==> src/rtl/alarm_pkg.sv <==
// Shared types and timing constants for the alarm buzzer path.
// Cycle-count defaults are derived from CLK_HZ so a clock change only touches one line.
package alarm_pkg;

    typedef enum logic [1:0] {
        IDLE,
        BEEP_ON,
        BEEP_OFF,
        GAP
    } state_t;

    localparam int CLK_HZ     = 100_000_000;
    localparam int CYC_PER_MS = CLK_HZ / 1000;
    localparam int TONE_HZ    = 2000;

    localparam int TONE_HALF_DEF = CLK_HZ / (2 * TONE_HZ);
    localparam int ON_CYC_DEF    = 200 * CYC_PER_MS;
    localparam int OFF_CYC_DEF   = 200 * CYC_PER_MS;
    localparam int GAP_CYC_DEF   = 1000 * CYC_PER_MS;

    function automatic int max2(input int a, input int b);
        return (a > b) ? a : b;
    endfunction

endpackage

==> src/rtl/alarm_buzzer_driver_tone_gen.sv <==
// Square-wave tone generator: registered output, phase restarts high on enable rise.
// Latency: output reflects en one cycle later. No backpressure; free-running while enabled.
// Output forced low whenever en is low.
module tone_gen #(
    parameter int TONE_HALF = 25000
) (
    input  logic clk,
    input  logic rst_n,
    input  logic en,
    output logic tone
);

    localparam int HW = (TONE_HALF > 1) ? $clog2(TONE_HALF) : 1;

    logic [HW-1:0] hcnt;
    logic          en_q;

    always_ff @(posedge clk or negedge rst_n) begin
        if (!rst_n) begin
            hcnt <= '0;
            en_q <= 1'b0;
            tone <= 1'b0;
        end else begin
            en_q <= en;
            if (en && !en_q) begin
                tone <= 1'b1;
                hcnt <= '0;
            end else if (en) begin
                if (hcnt == HW'(TONE_HALF - 1)) begin
                    tone <= ~tone;
                    hcnt <= '0;
                end else begin
                    hcnt <= hcnt + 1'b1;
                end
            end else begin
                tone <= 1'b0;
                hcnt <= '0;
            end
        end
    end

endmodule

==> src/rtl/alarm_buzzer_driver.sv <==
// Alarm pattern sequencer: tone-gated beeps grouped into bursts with gaps, until stop or timeout.
// Latency: trig to active/buzz_out high is 1 cycle; stop to idle is 1 cycle.
// No backpressure: trig ignored while active, stop always wins.
module alarm_buzzer_driver
    import alarm_pkg::*;
#(
    parameter int TONE_HALF  = TONE_HALF_DEF,
    parameter int ON_CYC     = ON_CYC_DEF,
    parameter int OFF_CYC    = OFF_CYC_DEF,
    parameter int BEEPS      = 4,
    parameter int GAP_CYC    = GAP_CYC_DEF,
    parameter int MAX_BURSTS = 60
) (
    input  logic clk,
    input  logic rst_n,
    input  logic alarm_trig,
    input  logic stop,
    output logic buzz_out,
    output logic active,
    output logic done
);

    localparam int MAXC = max2(max2(ON_CYC, OFF_CYC), max2(GAP_CYC, TONE_HALF));
    localparam int CW   = (MAXC > 1) ? $clog2(MAXC) : 1;
    localparam int BW   = $clog2(max2(MAX_BURSTS, BEEPS) + 1);

    state_t        state_q, state_d;
    logic [CW-1:0] cnt_q, cnt_d;
    logic [BW-1:0] beep_q, beep_d, beep_inc;
    logic [BW-1:0] burst_q, burst_d, burst_inc;
    logic          done_d;

    always_comb begin
        state_d   = state_q;
        cnt_d     = cnt_q;
        beep_d    = beep_q;
        burst_d   = burst_q;
        done_d    = 1'b0;
        beep_inc  = beep_q + 1'b1;
        burst_inc = burst_q + 1'b1;

        case (state_q)
            IDLE: begin
                if (alarm_trig && !stop) begin
                    state_d = BEEP_ON;
                    cnt_d   = '0;
                    beep_d  = '0;
                    burst_d = '0;
                end
            end
            BEEP_ON: begin
                if (cnt_q == CW'(ON_CYC - 1)) begin
                    cnt_d   = '0;
                    beep_d  = beep_inc;
                    state_d = (beep_inc == BW'(BEEPS)) ? GAP : BEEP_OFF;
                end else begin
                    cnt_d = cnt_q + 1'b1;
                end
            end
            BEEP_OFF: begin
                if (cnt_q == CW'(OFF_CYC - 1)) begin
                    cnt_d   = '0;
                    state_d = BEEP_ON;
                end else begin
                    cnt_d = cnt_q + 1'b1;
                end
            end
            GAP: begin
                if (cnt_q == CW'(GAP_CYC - 1)) begin
                    cnt_d  = '0;
                    beep_d = '0;
                    if (MAX_BURSTS != 0 && burst_inc == BW'(MAX_BURSTS)) begin
                        state_d = IDLE;
                        burst_d = '0;
                        done_d  = 1'b1;
                    end else begin
                        state_d = BEEP_ON;
                        // Unlimited mode: hold at all-ones instead of wrapping
                        if (burst_q != '1) burst_d = burst_inc;
                    end
                end else begin
                    cnt_d = cnt_q + 1'b1;
                end
            end
            default: state_d = IDLE;
        endcase

        if (state_q != IDLE && stop) begin
            state_d = IDLE;
            cnt_d   = '0;
            beep_d  = '0;
            burst_d = '0;
            done_d  = 1'b0;
        end
    end

    always_ff @(posedge clk or negedge rst_n) begin
        if (!rst_n) begin
            state_q <= IDLE;
            cnt_q   <= '0;
            beep_q  <= '0;
            burst_q <= '0;
            active  <= 1'b0;
            done    <= 1'b0;
        end else begin
            state_q <= state_d;
            cnt_q   <= cnt_d;
            beep_q  <= beep_d;
            burst_q <= burst_d;
            active  <= (state_d != IDLE);
            done    <= done_d;
        end
    end

    // Enable is the next state so the registered tone lines up with the state change
    tone_gen #(
        .TONE_HALF(TONE_HALF)
    ) u_tone (
        .clk  (clk),
        .rst_n(rst_n),
        .en   (state_d == BEEP_ON),
        .tone (buzz_out)
    );

endmodule

==> config.mk <==
export PLATFORM = ihp-sg13g2
export DESIGN_NAME = alarm_buzzer_driver
export DESIGN_NICKNAME = d
export VERILOG_FILES = /design/src/rtl/alarm_pkg.sv /design/src/rtl/alarm_buzzer_driver_tone_gen.sv /design/src/rtl/alarm_buzzer_driver.sv
export SDC_FILE = /design/constraint.sdc
export NUM_CORES = 1
export LEC_CHECK = 0
export ABC_AREA = 1
export BUFFER_PORTS_ARGS = -buffer_cell sg13g2_buf_2
export CAP_MARGIN = 40
export CORE_MARGIN = 20
export CORE_UTILIZATION = 63
export CTS_BUF_LIST = sg13g2_buf_8
export CTS_CLUSTER_DIAMETER = 60
export DETAILED_ROUTE_END_ITERATION = 10
export PLACE_DENSITY = 0.81
export SLEW_MARGIN = 20
export SYNTH_ARGS = -nofsm -noshare
export SYNTH_HDL_FRONTEND = slang
export SYNTH_SLANG_ARGS = --single-unit
==> constraint.sdc <==
create_clock -name clk -period 1.8 [get_ports clk]
set_input_delay 0.18 -clock clk [delete_from_list [all_inputs] [get_ports clk]]
set_output_delay 0.18 -clock clk [all_outputs]
set_load 0.005 [all_outputs]
# == Word level (Yosys, flattened, before mapping) ==
# Index checks and enable logic that the tools add are counted.
# totals
in_bits,4
ramBits,0
output_inout_bits,3
word_cells,75
reg_bits,60
latch_bits,0
rom_bits,0
mem_count,0
# classes
n_eq_ne,15
n_lt_le_gt_ge,0
add_sub_neg,4
div,0
n_reduce_logical,13
mul,0
bitwise,1
shifts,0
n_mux,33
# ops
cell,count
2-to-1 mux 27 bit,4
one-hot mux 27 bit (3 select lines),1
2-to-1 mux 6 bit,8
2-to-1 mux 15 bit,3
adder 27 x 1 -> 27 bit (second input constant),1
equality test 27 x 25 -> 1 bit (second input constant),1
equality test 27 bit (second input constant),1
one-hot mux 6 bit (3 select lines),1
adder 15 x 1 -> 15 bit (second input constant),1
equality test 15 bit (second input constant),1
adder 6 x 1 -> 6 bit (second input constant),2
!= test 3 bit (second input constant),4
one-hot mux 6 bit (2 select lines),1
2-to-1 mux 2 bit,5
2-to-1 mux 1 bit,9
one-hot mux 2 bit (4 select lines),1
AND reduction 4 bit,2
equality test 6 x 3 -> 1 bit (second input constant),1
equality test 6 bit (second input constant),1
!= test 6 bit (second input constant),1
equality test 2 x 1 -> 1 bit (second input constant),2
equality test 2 bit (second input constant),2
!= test 4 bit (second input constant),1
nonzero test 2 bit,2
7 further kinds,10

# == Longest topological paths before layout ==
# Gate-level depths: netlist of run 1.
# logic_depth
word_depth,9
mapped_depth,13
ltp_nobuf,13

# == Modules after synthesis ==
# From an unflattened synthesis of run 1, not the netlist that was laid out.
# unflattened
hier_cells,394
hier_area_um2,5642.7
# modules_own_cells
module,cells_per_inst,area_each_um2,seq_area_each_um2,instances
alarm_buzzer_driver,309,4242.0,2106.5,1
tone_gen,85,1400.7,832.8,1

# == Least setup slack after synthesis of run 1 ==
# Ideal clock, no wire load.
# synth_timing
path_type,reg-to-reg
startpoint,reg u_tone.hcnt[0]
endpoint,reg u_tone.hcnt[14]
n_path_buf,0
path_stages_with_launch,10
period_less_slack_ns,1.279
arrival_ns,1.161
setup_slack_ns,0.521
required_time_ns,1.682
setup_ns,0.118
cell_sequence,dfrbpq_1 -> nand2_2 -> nor3_2 -> nand4_1 -> nor3_2 -> nand3_1 -> nor3_2 -> nand3_1 -> nand2_1 -> nor2b_2
# synth_via
elab_chain_cells,4
word_cells_on_any_way,5
cone_classes,1 x add/sub; 1 x eq/ne; 3 x mux
# synth_rtl
item,line_no,text
"start, declared",alarm_buzzer_driver_tone_gen.sv:15,logic [HW-1:0] hcnt;
"start signal, assigned",alarm_buzzer_driver_tone_gen.sv:33,hcnt <= hcnt + 1'b1;
adder 15 x 1 -> 15 bit or equality test 15 bit (tied branches),"alarm_buzzer_driver_tone_gen.sv:33, alarm_buzzer_driver_tone_gen.sv:29",
2-to-1 mux 15 bit (*),alarm_buzzer_driver_tone_gen.sv:29,if (hcnt == HW'(TONE_HALF - 1)) begin
2-to-1 mux 15 bit (*),alarm_buzzer_driver_tone_gen.sv:28,end else if (en) begin
2-to-1 mux 15 bit (*),alarm_buzzer_driver_tone_gen.sv:25,if (en && !en_q) begin
# Mark *: on every way between the ends. The rest lies on a longest branch, timed or not.
# A chain may end at the register's enable or synchronous reset.

# == Final worst setup path of run 1 ==
# layout_timing
startpoint,reg cnt_q[5]
endpoint,reg burst_q[5]
# layout_via
elab_chain_cells,3
# layout_rtl
item,line_no,text
"start, declared",alarm_buzzer_driver.sv:28,"logic [CW-1:0] cnt_q, cnt_d;"
"start signal, assigned",alarm_buzzer_driver.sv:107,cnt_q <= cnt_d;
equality test 27 bit,alarm_buzzer_driver.sv:69,if (cnt_q == CW'(GAP_CYC - 1)) begin
!= test 3 bit (no line),--,
AND reduction 4 bit (no line),--,
"end signal, assigned",alarm_buzzer_driver.sv:109,burst_q <= burst_d;
"end, declared",alarm_buzzer_driver.sv:30,"logic [BW-1:0] burst_q, burst_d, burst_inc;"
# No other way between the ends.

==> results of run 1 <==
-- worst reg2reg max path, stage delays in order, from the launching register on --
cell and delay, ns:
dfrbpq_1 0.19, nand2_1 0.07, nor2_1 0.13, nand2_2 0.12, nor2_1 0.14, nand3_1 0.12, nand2_1 0.06, nand2_1 0.11
a21oi_1 0.17, buf_1 0.19, nand4_1 0.12, o21ai_1 0.06
-- layout make-up --
| type | count | area [µm²] | share of cell area |
|---|---|---|---|
| inverter | 62 | 339 | 0.0551 |
| multi-input combinational | 261 | 2270 | 0.368 |
| sequential | 60 | 2940 | 0.477 |
| clock buffer | 17 | 401 | 0.0651 |
| timing repair buffer | 25 | 192 | 0.0312 |
| clock inverter | 4 | 21.8 | 0.00353 |
-- cell usage in the layout (no fill, tap or decap), types with 5 or more instances in the layout --
cell      count
o21ai_1      15
dfrbpq_1     60
buf_8        17
nand4_1       8
buf_1        19
nor3_1       29
nor2_2        5
xnor2_1       5
nand2_2       5
nor2_1       72
nor4_1        5
buf_2         6
nand2_1      56
nor2b_1       6
nand2b_1      6
inv_1        65
nand3_1      16
a21oi_1      18
-- worst paths after layout --
path,startpoint,endpoint,cells after the start
max,cnt_q[5]$_DFFE_PN0P_,burst_q[5]$_DFFE_PN0P_,11
max reg2reg,cnt_q[5]$_DFFE_PN0P_,burst_q[5]$_DFFE_PN0P_,11
min reg2reg,u_tone.hcnt[0]$_DFF_PN0_,u_tone.hcnt[0]$_DFF_PN0_,1
min,rst_n,u_tone.hcnt[3]$_DFF_PN0_,1
max in group asynchronous,rst_n,cnt_q[0]$_DFFE_PN0P_,3
min in group clk,stop,state_q[1]$_DFF_PN0_,3
-- power breakdown --
part	total (mW)	switching (mW)	internal, mW
Clock	1.05	0.357	0.691
Combinational	0.437	0.306	0.131
Sequential	1.99	0.0421	1.95
Total	3.48	0.705	2.77
-- layer usage --
metal / up-vias / global-route usage / wire [µm]
Metal2: 1121 / 0.190 / 4400
Metal5: - / 0 / 4
Metal4: 2 / 0.000535 / 318
Metal1: 1369 / - / -
Metal3: 52 / 0.112 / 3570
-- sequential cells by signal, summed over array words and instances, names as in the netlist --
register     count
u_tone.tone      1
active           1
beep_q           6
u_tone.hcnt     15
state_q          2
u_tone.en_q      1
done             1
cnt_q           27
burst_q          6
-- logic make-up after synthesis --
family,share of synthesized area
AND/OR/NAND/NOR,0.326
flip-flops,0.528
AO/OA/AOI/OAI,0.0655
buffers and inverters,0.0649
XOR/XNOR,0.0156
-- through the flow --
stage	setup WS (ns)	power, mW
detailed placement	0.245	2.43
global placement	0.296	2.42
floorplan	0.521	2.28
CTS	0.229	3.50
finish	0.206	3.48
global route	0.0149	3.62
==> results.cfg, run 1 <==
[drt]
drt_wl_total_um = 8290
drc_errors = 0
drt_iter0_drc = 188
firstDrtPassIters = 4
drtAntennaViolNets = 0
avgRoutedWirePerCell_um = 19.3
via_count = 2544
viasPerCell = 5.93

[pwr]
p_leak_nw = 175
p_per_area_nw_per_um2 = 564
vdd_ir_drop_max_uv = 5320

[timing]
finalCritPeriodShare = 0.885
slew_headroom = 0.901
fin_tns_setup_ns = 0
fin_hold_ws_ns = 0.183
min_period_ns = 1.59
drv_fanout = 1
setup_violations = 0
skew_ns = 0.00239
grt_setup_unrepaired = false
fmax_ghz = 0.628
tightest_slew_ns = 0.249
hold_viol_final = 0
finalMaxSlewViolations = 0

[place]
portBuffers = 6
routabilityCongestion = 0.461
dp_hpwl_um = 6310
placed_area_um2 = 5740
dp_cells = 408

[final_layout]
fin_area_um2 = 6160
drive_gt1_frac = 0.0909
fin_cells = 429
antenna_cells = 0
syn_to_final_growth_pct = 10.7
fillers = 400
nNetsFinal = 431
final_util = 0.725

[clocking]
cts_made_buffers = 17
post-cts-setup-buffers = 0
cts_tree = built
clk_path_buf_depth = 2
cts.sinks = 60
holdBufCountCts = 0
root_buffer = buf_8
clock_latency_ns = 0.22
cts_htree_levels = 4
ctsResizeCount = 0
cts.clk_slew.worst_paths_ns = 0.03

[synthesis]
syn_area_um2 = 5570
syn_avg_cell_area_um2 = 14.5
ys.flop_type = dfrbpq_1
yosys-top-cells-count = nor2_1, inv_1, dfrbpq_1
yosys.cell_types.count = 26
synth_top_cell_by_area = dfrbpq_1
synth_most_common_cell = nor2_1
ys_warn_count = 1
syn_nets = 389
synth_top_area_frac = 0.528
ys_seq_area_frac = 0.528
ys_seq_elements = 60
netlist_instances = 385
synthTopCellsByArea = dfrbpq_1, nor2_1, nand2_1, inv_1, nor3_1

[global_routing]
grt_max_degree = 17
overflow = 0
grt_usage = 0.0729
antenna_found_initial = 0
grt_first_pass_wirelength_um = 14600
grt_pass1_vias = 2569

[critical_path]
crit_chain = nand2_1 -> nor2_1 -> nand2_2 -> nor2_1 -> nand3_1 -> nand2_1 -> nand2_1 -> a21oi_1 -> buf_1 -> nand4_1 -> o21ai_1
crit_path_top_delay_cell = dfrbpq_1
path_max_fanout = 8
slowest_delay_ns = 0.19
crit_type = register to register
reg2reg_slack_ns = 0.21
worst-path-buf-inv = 1
startpoint_type = register
cp_top_family = simple AND/OR/NAND/NOR gates
cp.arrival_ns = 1.68
cp-end-kind = register
crit_required_ns = 1.89
cp_common_cell = nand2_1

[die]
pin_count = 7
initial_utilization = 0.656
rows = 24
die_x_um = 134
die_h_um = 134
tap_cells = 0
core_um2 = 8490
die_area_um2 = 18000

[run]
drv_cap = 0

[run_status]
failed_checks = fanout limit
outcome = complete, but fails checks

[min_path]
min_path_type = input pin to asynchronous set/reset pin
Note: power is estimated with default switching activity, not from simulation.
==> run 2: changes to the inputs <==
Settings changed: CORE_MARGIN 20 to 18, SYNTH_HIERARCHICAL set to 1.
==> results.cfg, run 2 <==
[timing]
setup_slack_ns = -0.0299
finalCritPeriodShare = 1.02
min_period_ns = 1.83
tightest_slew_ns = 0.332
drv_fanout = 1
finalMaxSlewViolations = 0
hold_viol_final = 0
fmax_ghz = 0.546
skew_ns = 0.00467
setup_violations = 5
slew_headroom = 0.867
grt_setup_unrepaired = true

[final_layout]
fin_area_um2 = 6600
drive_gt1_frac = 0.139
largest_reg_flops = 27
reg.largest.list = cnt_q (27), u_tone/hcnt (15)
antenna_cells = 0
syn_to_final_growth_pct = 17.0
largest-register = cnt_q
nNetsFinal = 468
layout_common_cells = inv_1, dfrbpq_1, nand2_1, buf_1, nor2_1
layout_commonest_cell = inv_1

[place]
routabilityCongestion = 0.457
placed_area_um2 = 5950
portBuffers = 6
pre_cts_ws_ns = -0.0326
dp_hpwl_um = 6790

[pwr]
p_per_area_nw_per_um2 = 545
vdd_ir_drop_max_uv = 3700
p_leak_nw = 157

[synthesis]
synth_top_cell_by_area = dfrbpq_1
syn_avg_cell_area_um2 = 14.3
ys_seq_area_frac = 0.521
synthTopCellsByArea = dfrbpq_1, nand2_1, inv_1, nor2_1, o21ai_1
ys_warn_count = 4
yosys.cell_types.count = 24
syn_nets = 398
ys_seq_elements = 60
synth_top_area_frac = 0.521
yosys-top-cells-count = inv_1, nand2_1, dfrbpq_1
ys.flop_type = dfrbpq_1
syn_area_um2 = 5640
synth_most_common_cell = inv_1
netlist_instances = 394

[clocking]
cts_htree_levels = 4
cts_made_buffers = 17
root_buffer = buf_8
clock_latency_ns = 0.22
cts.sinks = 60
holdBufCountCts = 0
cts.clk_slew.worst_paths_ns = 0.03
clk_path_buf_depth = 2
cts_tree = built

[global_routing]
antenna_found_initial = 0
grt_max_degree = 17
grt_first_pass_wirelength_um = 15200
overflow = 0
grt_pass1_vias = 2754
grt_usage = 0.0783

[run]
drv_cap = 0

[critical_path]
path_max_fanout = 5
startpoint_type = register
cp.arrival_ns = 1.93
crit_type = register to register
crit_required_ns = 1.90
cp-end-kind = register

[drt]
drt_iter0_drc = 226
avgRoutedWirePerCell_um = 20.6
drc_errors = 0
viasPerCell = 6.28
drtAntennaViolNets = 0
drt_wl_total_um = 9580
via_count = 2926
wl_metal4_um = 628
firstDrtPassIters = 4
wl_metal2_um = 5000
dr_wl_metal3_um = 3850

[die]
rows = 24
initial_utilization = 0.661
pin_count = 7
core_um2 = 8530
die_h_um = 131
die_x_um = 131
tap_cells = 0
die_area_um2 = 17100

[run_status]
outcome = complete, but fails checks
failed_checks = fanout limit, setup timing

[min_path]
min_path_type = input pin to asynchronous set/reset pin
-- run 2: changes by cell type in the layout (fill, tap and decap cells not counted), sizes merged, moves of 3 or more --
| cell | before | now |
|---|---|---|
| nor2 | 77 | 44 |
| nand3 | 16 | 28 |
| xnor2 | 5 | 2 |
| a21oi | 18 | 22 |
| o21ai | 15 | 33 |
| buf | 42 | 70 |
| inv | 66 | 76 |
-- run 2: repair_timing --
item                                    4_1_cts  5_1_grt
setup buffers                                 2        9
pin swaps                                     0       12
endpoints found under the setup margin        7       34
gates resized for setup                       2       28
-- run 2: final timing paths --
check,cells past startpoint,end,start,slack [ns]
worst max register to register,13,cnt_q[25]$_DFFE_PN0P_,cnt_q[0]$_DFFE_PN0P_,-0.03
worst min register to register,1,u_tone/hcnt[0]$_DFF_PN0_,u_tone/hcnt[0]$_DFF_PN0_,0.28
worst max-delay path,13,cnt_q[25]$_DFFE_PN0P_,cnt_q[0]$_DFFE_PN0P_,-0.03
max in group asynchronous,3,cnt_q[6]$_DFFE_PN0P_,rst_n,1.08
worst min-delay path,1,burst_q[2]$_DFFE_PN0P_,rst_n,0.19
min in group clk,4,done$_DFF_PN0_,stop,0.24
-- run 2: final cells by class --
| type | count | area [µm²] |
|---|---|---|
| repair buffers | 53 | 425 |
| fillers | 359 | 1930 |
| multi-input cells | 260 | 2410 |
| flip-flops and latches | 60 | 2940 |
| inverters | 72 | 399 |
| clock inverters | 4 | 21.8 |
| clock buffers | 17 | 401 |
-- run 2: critical path, stage by stage, from the launching register on --
cell,delay (ns)
dfrbpq_2,0.19
nand3_1,0.12
nor3_2,0.12
nand4_1,0.11
buf_2,0.11
nor3_2,0.12
nand4_1,0.17
nor3_2,0.12
nand4_1,0.16
nor3_2,0.17
nand3_1,0.14
buf_1,0.09
nand2_1,0.04
o21ai_1,0.06
-- run 2: through the flow --
step            util  hold WS (ns)  instances  setup TNS, ns  power, mW
3_5_place_dp   0.697         0.278        434        -0.0607       2.49
6_report       0.773         0.190        466        -0.0673       3.60
4_1_cts        0.749         0.187        457              0       3.56
2_1_floorplan      -         0.258        394         -0.247       2.31
5_1_grt        0.773         0.176        466          -1.34       3.74
3_3_place_gp   0.697         0.276        434              0       2.47
-- run 2: power by group --
part | internal, mW | total [mW] | switching, mW
Clock | 0.691 | 1.07 | 0.377
Sequential | 1.97 | 2.01 | 0.0431
Combinational | 0.170 | 0.519 | 0.349
Total | 2.83 | 3.60 | 0.770
-- run 2: kinds of logic (layout without fill, tap and decap cells) --
group           after synthesis  count (layout)  synth area share
compound gates               59              59            0.0964
xor+xnor                      3               3           0.00772
buf+inv                      74             146            0.0723
flops                        60              60             0.521
simple gates                198             198             0.303
-- run 2: per-layer routing --
layer   track usage  share of wire
Metal2        0.202           0.52
Metal3        0.119           0.40
Metal4      0.00275          0.066
Metal5            0         0.0099
==> run 3: changes to the inputs <==
Settings changed: GPL_TIMING_DRIVEN set to 0, PLACE_DENSITY 0.81 to 0.91.
==> results.cfg, run 3 (same netlist as run 2, synthesis figures left out) <==
[run_status]
outcome = complete, but fails checks
failed_checks = fanout limit, setup timing

[drt]
drtAntennaViolNets = 0
avgRoutedWirePerCell_um = 26.6
drt_wl_total_um = 13600
viasPerCell = 7.00
drc_errors = 0
drt_iter0_drc = 407
firstDrtPassIters = 5
via_count = 3576

[die]
die_h_um = 131
die_x_um = 131
tap_cells = 0
initial_utilization = 0.661
die_area_um2 = 17100
pin_count = 7
core_um2 = 8530
rows = 24

[clocking]
cts_made_buffers = 17
holdBufCountCts = 0
cts.sinks = 60
clk_path_buf_depth = 2
cts_htree_levels = 4
root_buffer = buf_8
clock_latency_ns = 0.23
cts_tree = built
cts.clk_slew.worst_paths_ns = 0.03

[critical_path]
endpoint = u_tone/hcnt[8]$_DFF_PN0_
path_max_fanout = 3
reg2reg_slack_ns = -0.32
cp-end-kind = register
rr_endpoint = u_tone/hcnt[8]$_DFF_PN0_
reg2reg_from = cnt_q[1]$_DFFE_PN0P_
cp.arrival_ns = 2.21
startpoint_type = register
ff2ff_path_depth = 20
crit_required_ns = 1.89
startpoint = cnt_q[1]$_DFFE_PN0P_
crit_type = register to register

[min_path]
min_path_type = input pin to register
hold_depth = 4

[timing]
hold_viol_final = 0
tightest_slew_ns = 0.300
finalCritPeriodShare = 1.18
grt_setup_unrepaired = true
setup_violations = 29
setup_slack_ns = -0.317
min_period_ns = 2.12
finalMaxSlewViolations = 0
slew_headroom = 0.880
fin_tns_setup_ns = -5.19
fmax_ghz = 0.472
fin_hold_ws_ns = 0.254
drv_fanout = 1
skew_ns = 0.00564

[place]
routabilityCongestion = 0.452
portBuffers = 6
dp_hpwl_um = 6940

[final_layout]
largest-register = cnt_q
antenna_cells = 0
fillers = 245
reg.largest.list = cnt_q (27), u_tone/hcnt (15)
syn_to_final_growth_pct = 25.7
final_util = 0.831
largest_reg_flops = 27
layout_commonest_cell = buf_1
drive_gt1_frac = 0.186
nNetsFinal = 513
layout_common_cells = buf_1, inv_1, dfrbpq_1, nand2_1, nor2_1

[run]
drv_cap = 0

[pwr]
vdd_ir_drop_max_uv = 9250
p_per_area_nw_per_um2 = 553
total_power_mw = 3.92
p_leak_nw = 152

[global_routing]
grt_max_degree = 17
grt_first_pass_wirelength_um = 18700
antenna_found_initial = 0
overflow = 0
grt_usage = 0.0986
grt_pass1_vias = 3000
## run 3: cell types whose count changed in the layout (fill, tap and decap cells not counted), moves of 4 or more
cell	change
nor3_2	+6
buf_1	+40
nand2_2	+9
inv_1	-4
nand2_1	-9
nor3_1	-6
## run 3: worst max-delay path: stages (launching register included)
cell and delay, ns:
dfrbpq_2 0.19, nand3_1 0.13, nor3_2 0.14, nand4_1 0.14, buf_4 0.12, buf_1 0.08
buf_8 0.08, inv_4 0.03, nand2_2 0.06, buf_1 0.09, nor2_2 0.06, nor4_2 0.05
a21oi_1 0.12, inv_1 0.09, nor2_2 0.10, nand2_2 0.10, buf_8 0.10, inv_1 0.05
nand2_2 0.09, buf_4 0.11, nor3_1 0.07
## run 3: report_power, final
| group | switching (mW) | internal [mW] |
|---|---|---|
| combinational | 0.508 | 0.302 |
| sequential | 0.0515 | 1.97 |
| clock | 0.397 | 0.692 |
| total | 0.957 | 2.96 |
## run 3: layout make-up
| type | instances | area (µm²) | share of cell area |
|---|---|---|---|
| flip-flops and latches | 60 | 2950 | 0.416 |
| multi-input cells | 260 | 2500 | 0.352 |
| repair buffers | 96 | 795 | 0.112 |
| inverters | 72 | 414 | 0.0583 |
| clock buffers | 17 | 401 | 0.0565 |
| clock inverters | 4 | 21.8 | 0.00307 |
| plain buffers | 2 | 14.5 | 0.00205 |
## run 3: per-stage QoR
step	instances	instance area (µm²)	setup slack [ns]
after floorplan	394	5650	-0.0685
after global placement	400	5700	-0.396
after global routing	511	7090	-0.385
after detailed placement	414	5800	-0.572
after CTS	482	6730	-0.146
final	511	7090	-0.317
## run 3: worst min path at each step
stage	from	end	slack [ns]
5_1_grt	stop	beep_q[1]$_DFFE_PN0P_	0.26
2_1_floorplan	u_tone/hcnt[0]$_DFF_PN0_	u_tone/hcnt[0]$_DFF_PN0_	0.26
3_3_place_gp	u_tone/hcnt[0]$_DFF_PN0_	u_tone/hcnt[0]$_DFF_PN0_	0.27
6_report	stop	beep_q[1]$_DFFE_PN0P_	0.25
4_1_cts	stop	beep_q[1]$_DFFE_PN0P_	0.22
3_5_place_dp	u_tone/hcnt[0]$_DFF_PN0_	u_tone/hcnt[0]$_DFF_PN0_	0.28
## run 3: timing repair
action,CTS,global route
cloned,0,0
setup buffers,47,46
pin swaps,18,24
endpoints found under the setup margin,38,42
gates resized for setup,31,32
## run 3: metal layers
metal | GRT usage | share of wire | wire, µm | vias to the layer above
Metal5 | 0 | 0.0056 | 76 | -
Metal4 | 0.0107 | 0.17 | 2370 | 16
Metal3 | 0.122 | 0.36 | 4840 | 380
Metal2 | 0.285 | 0.46 | 6320 | 1611
Metal1 | - | - | - | 1569
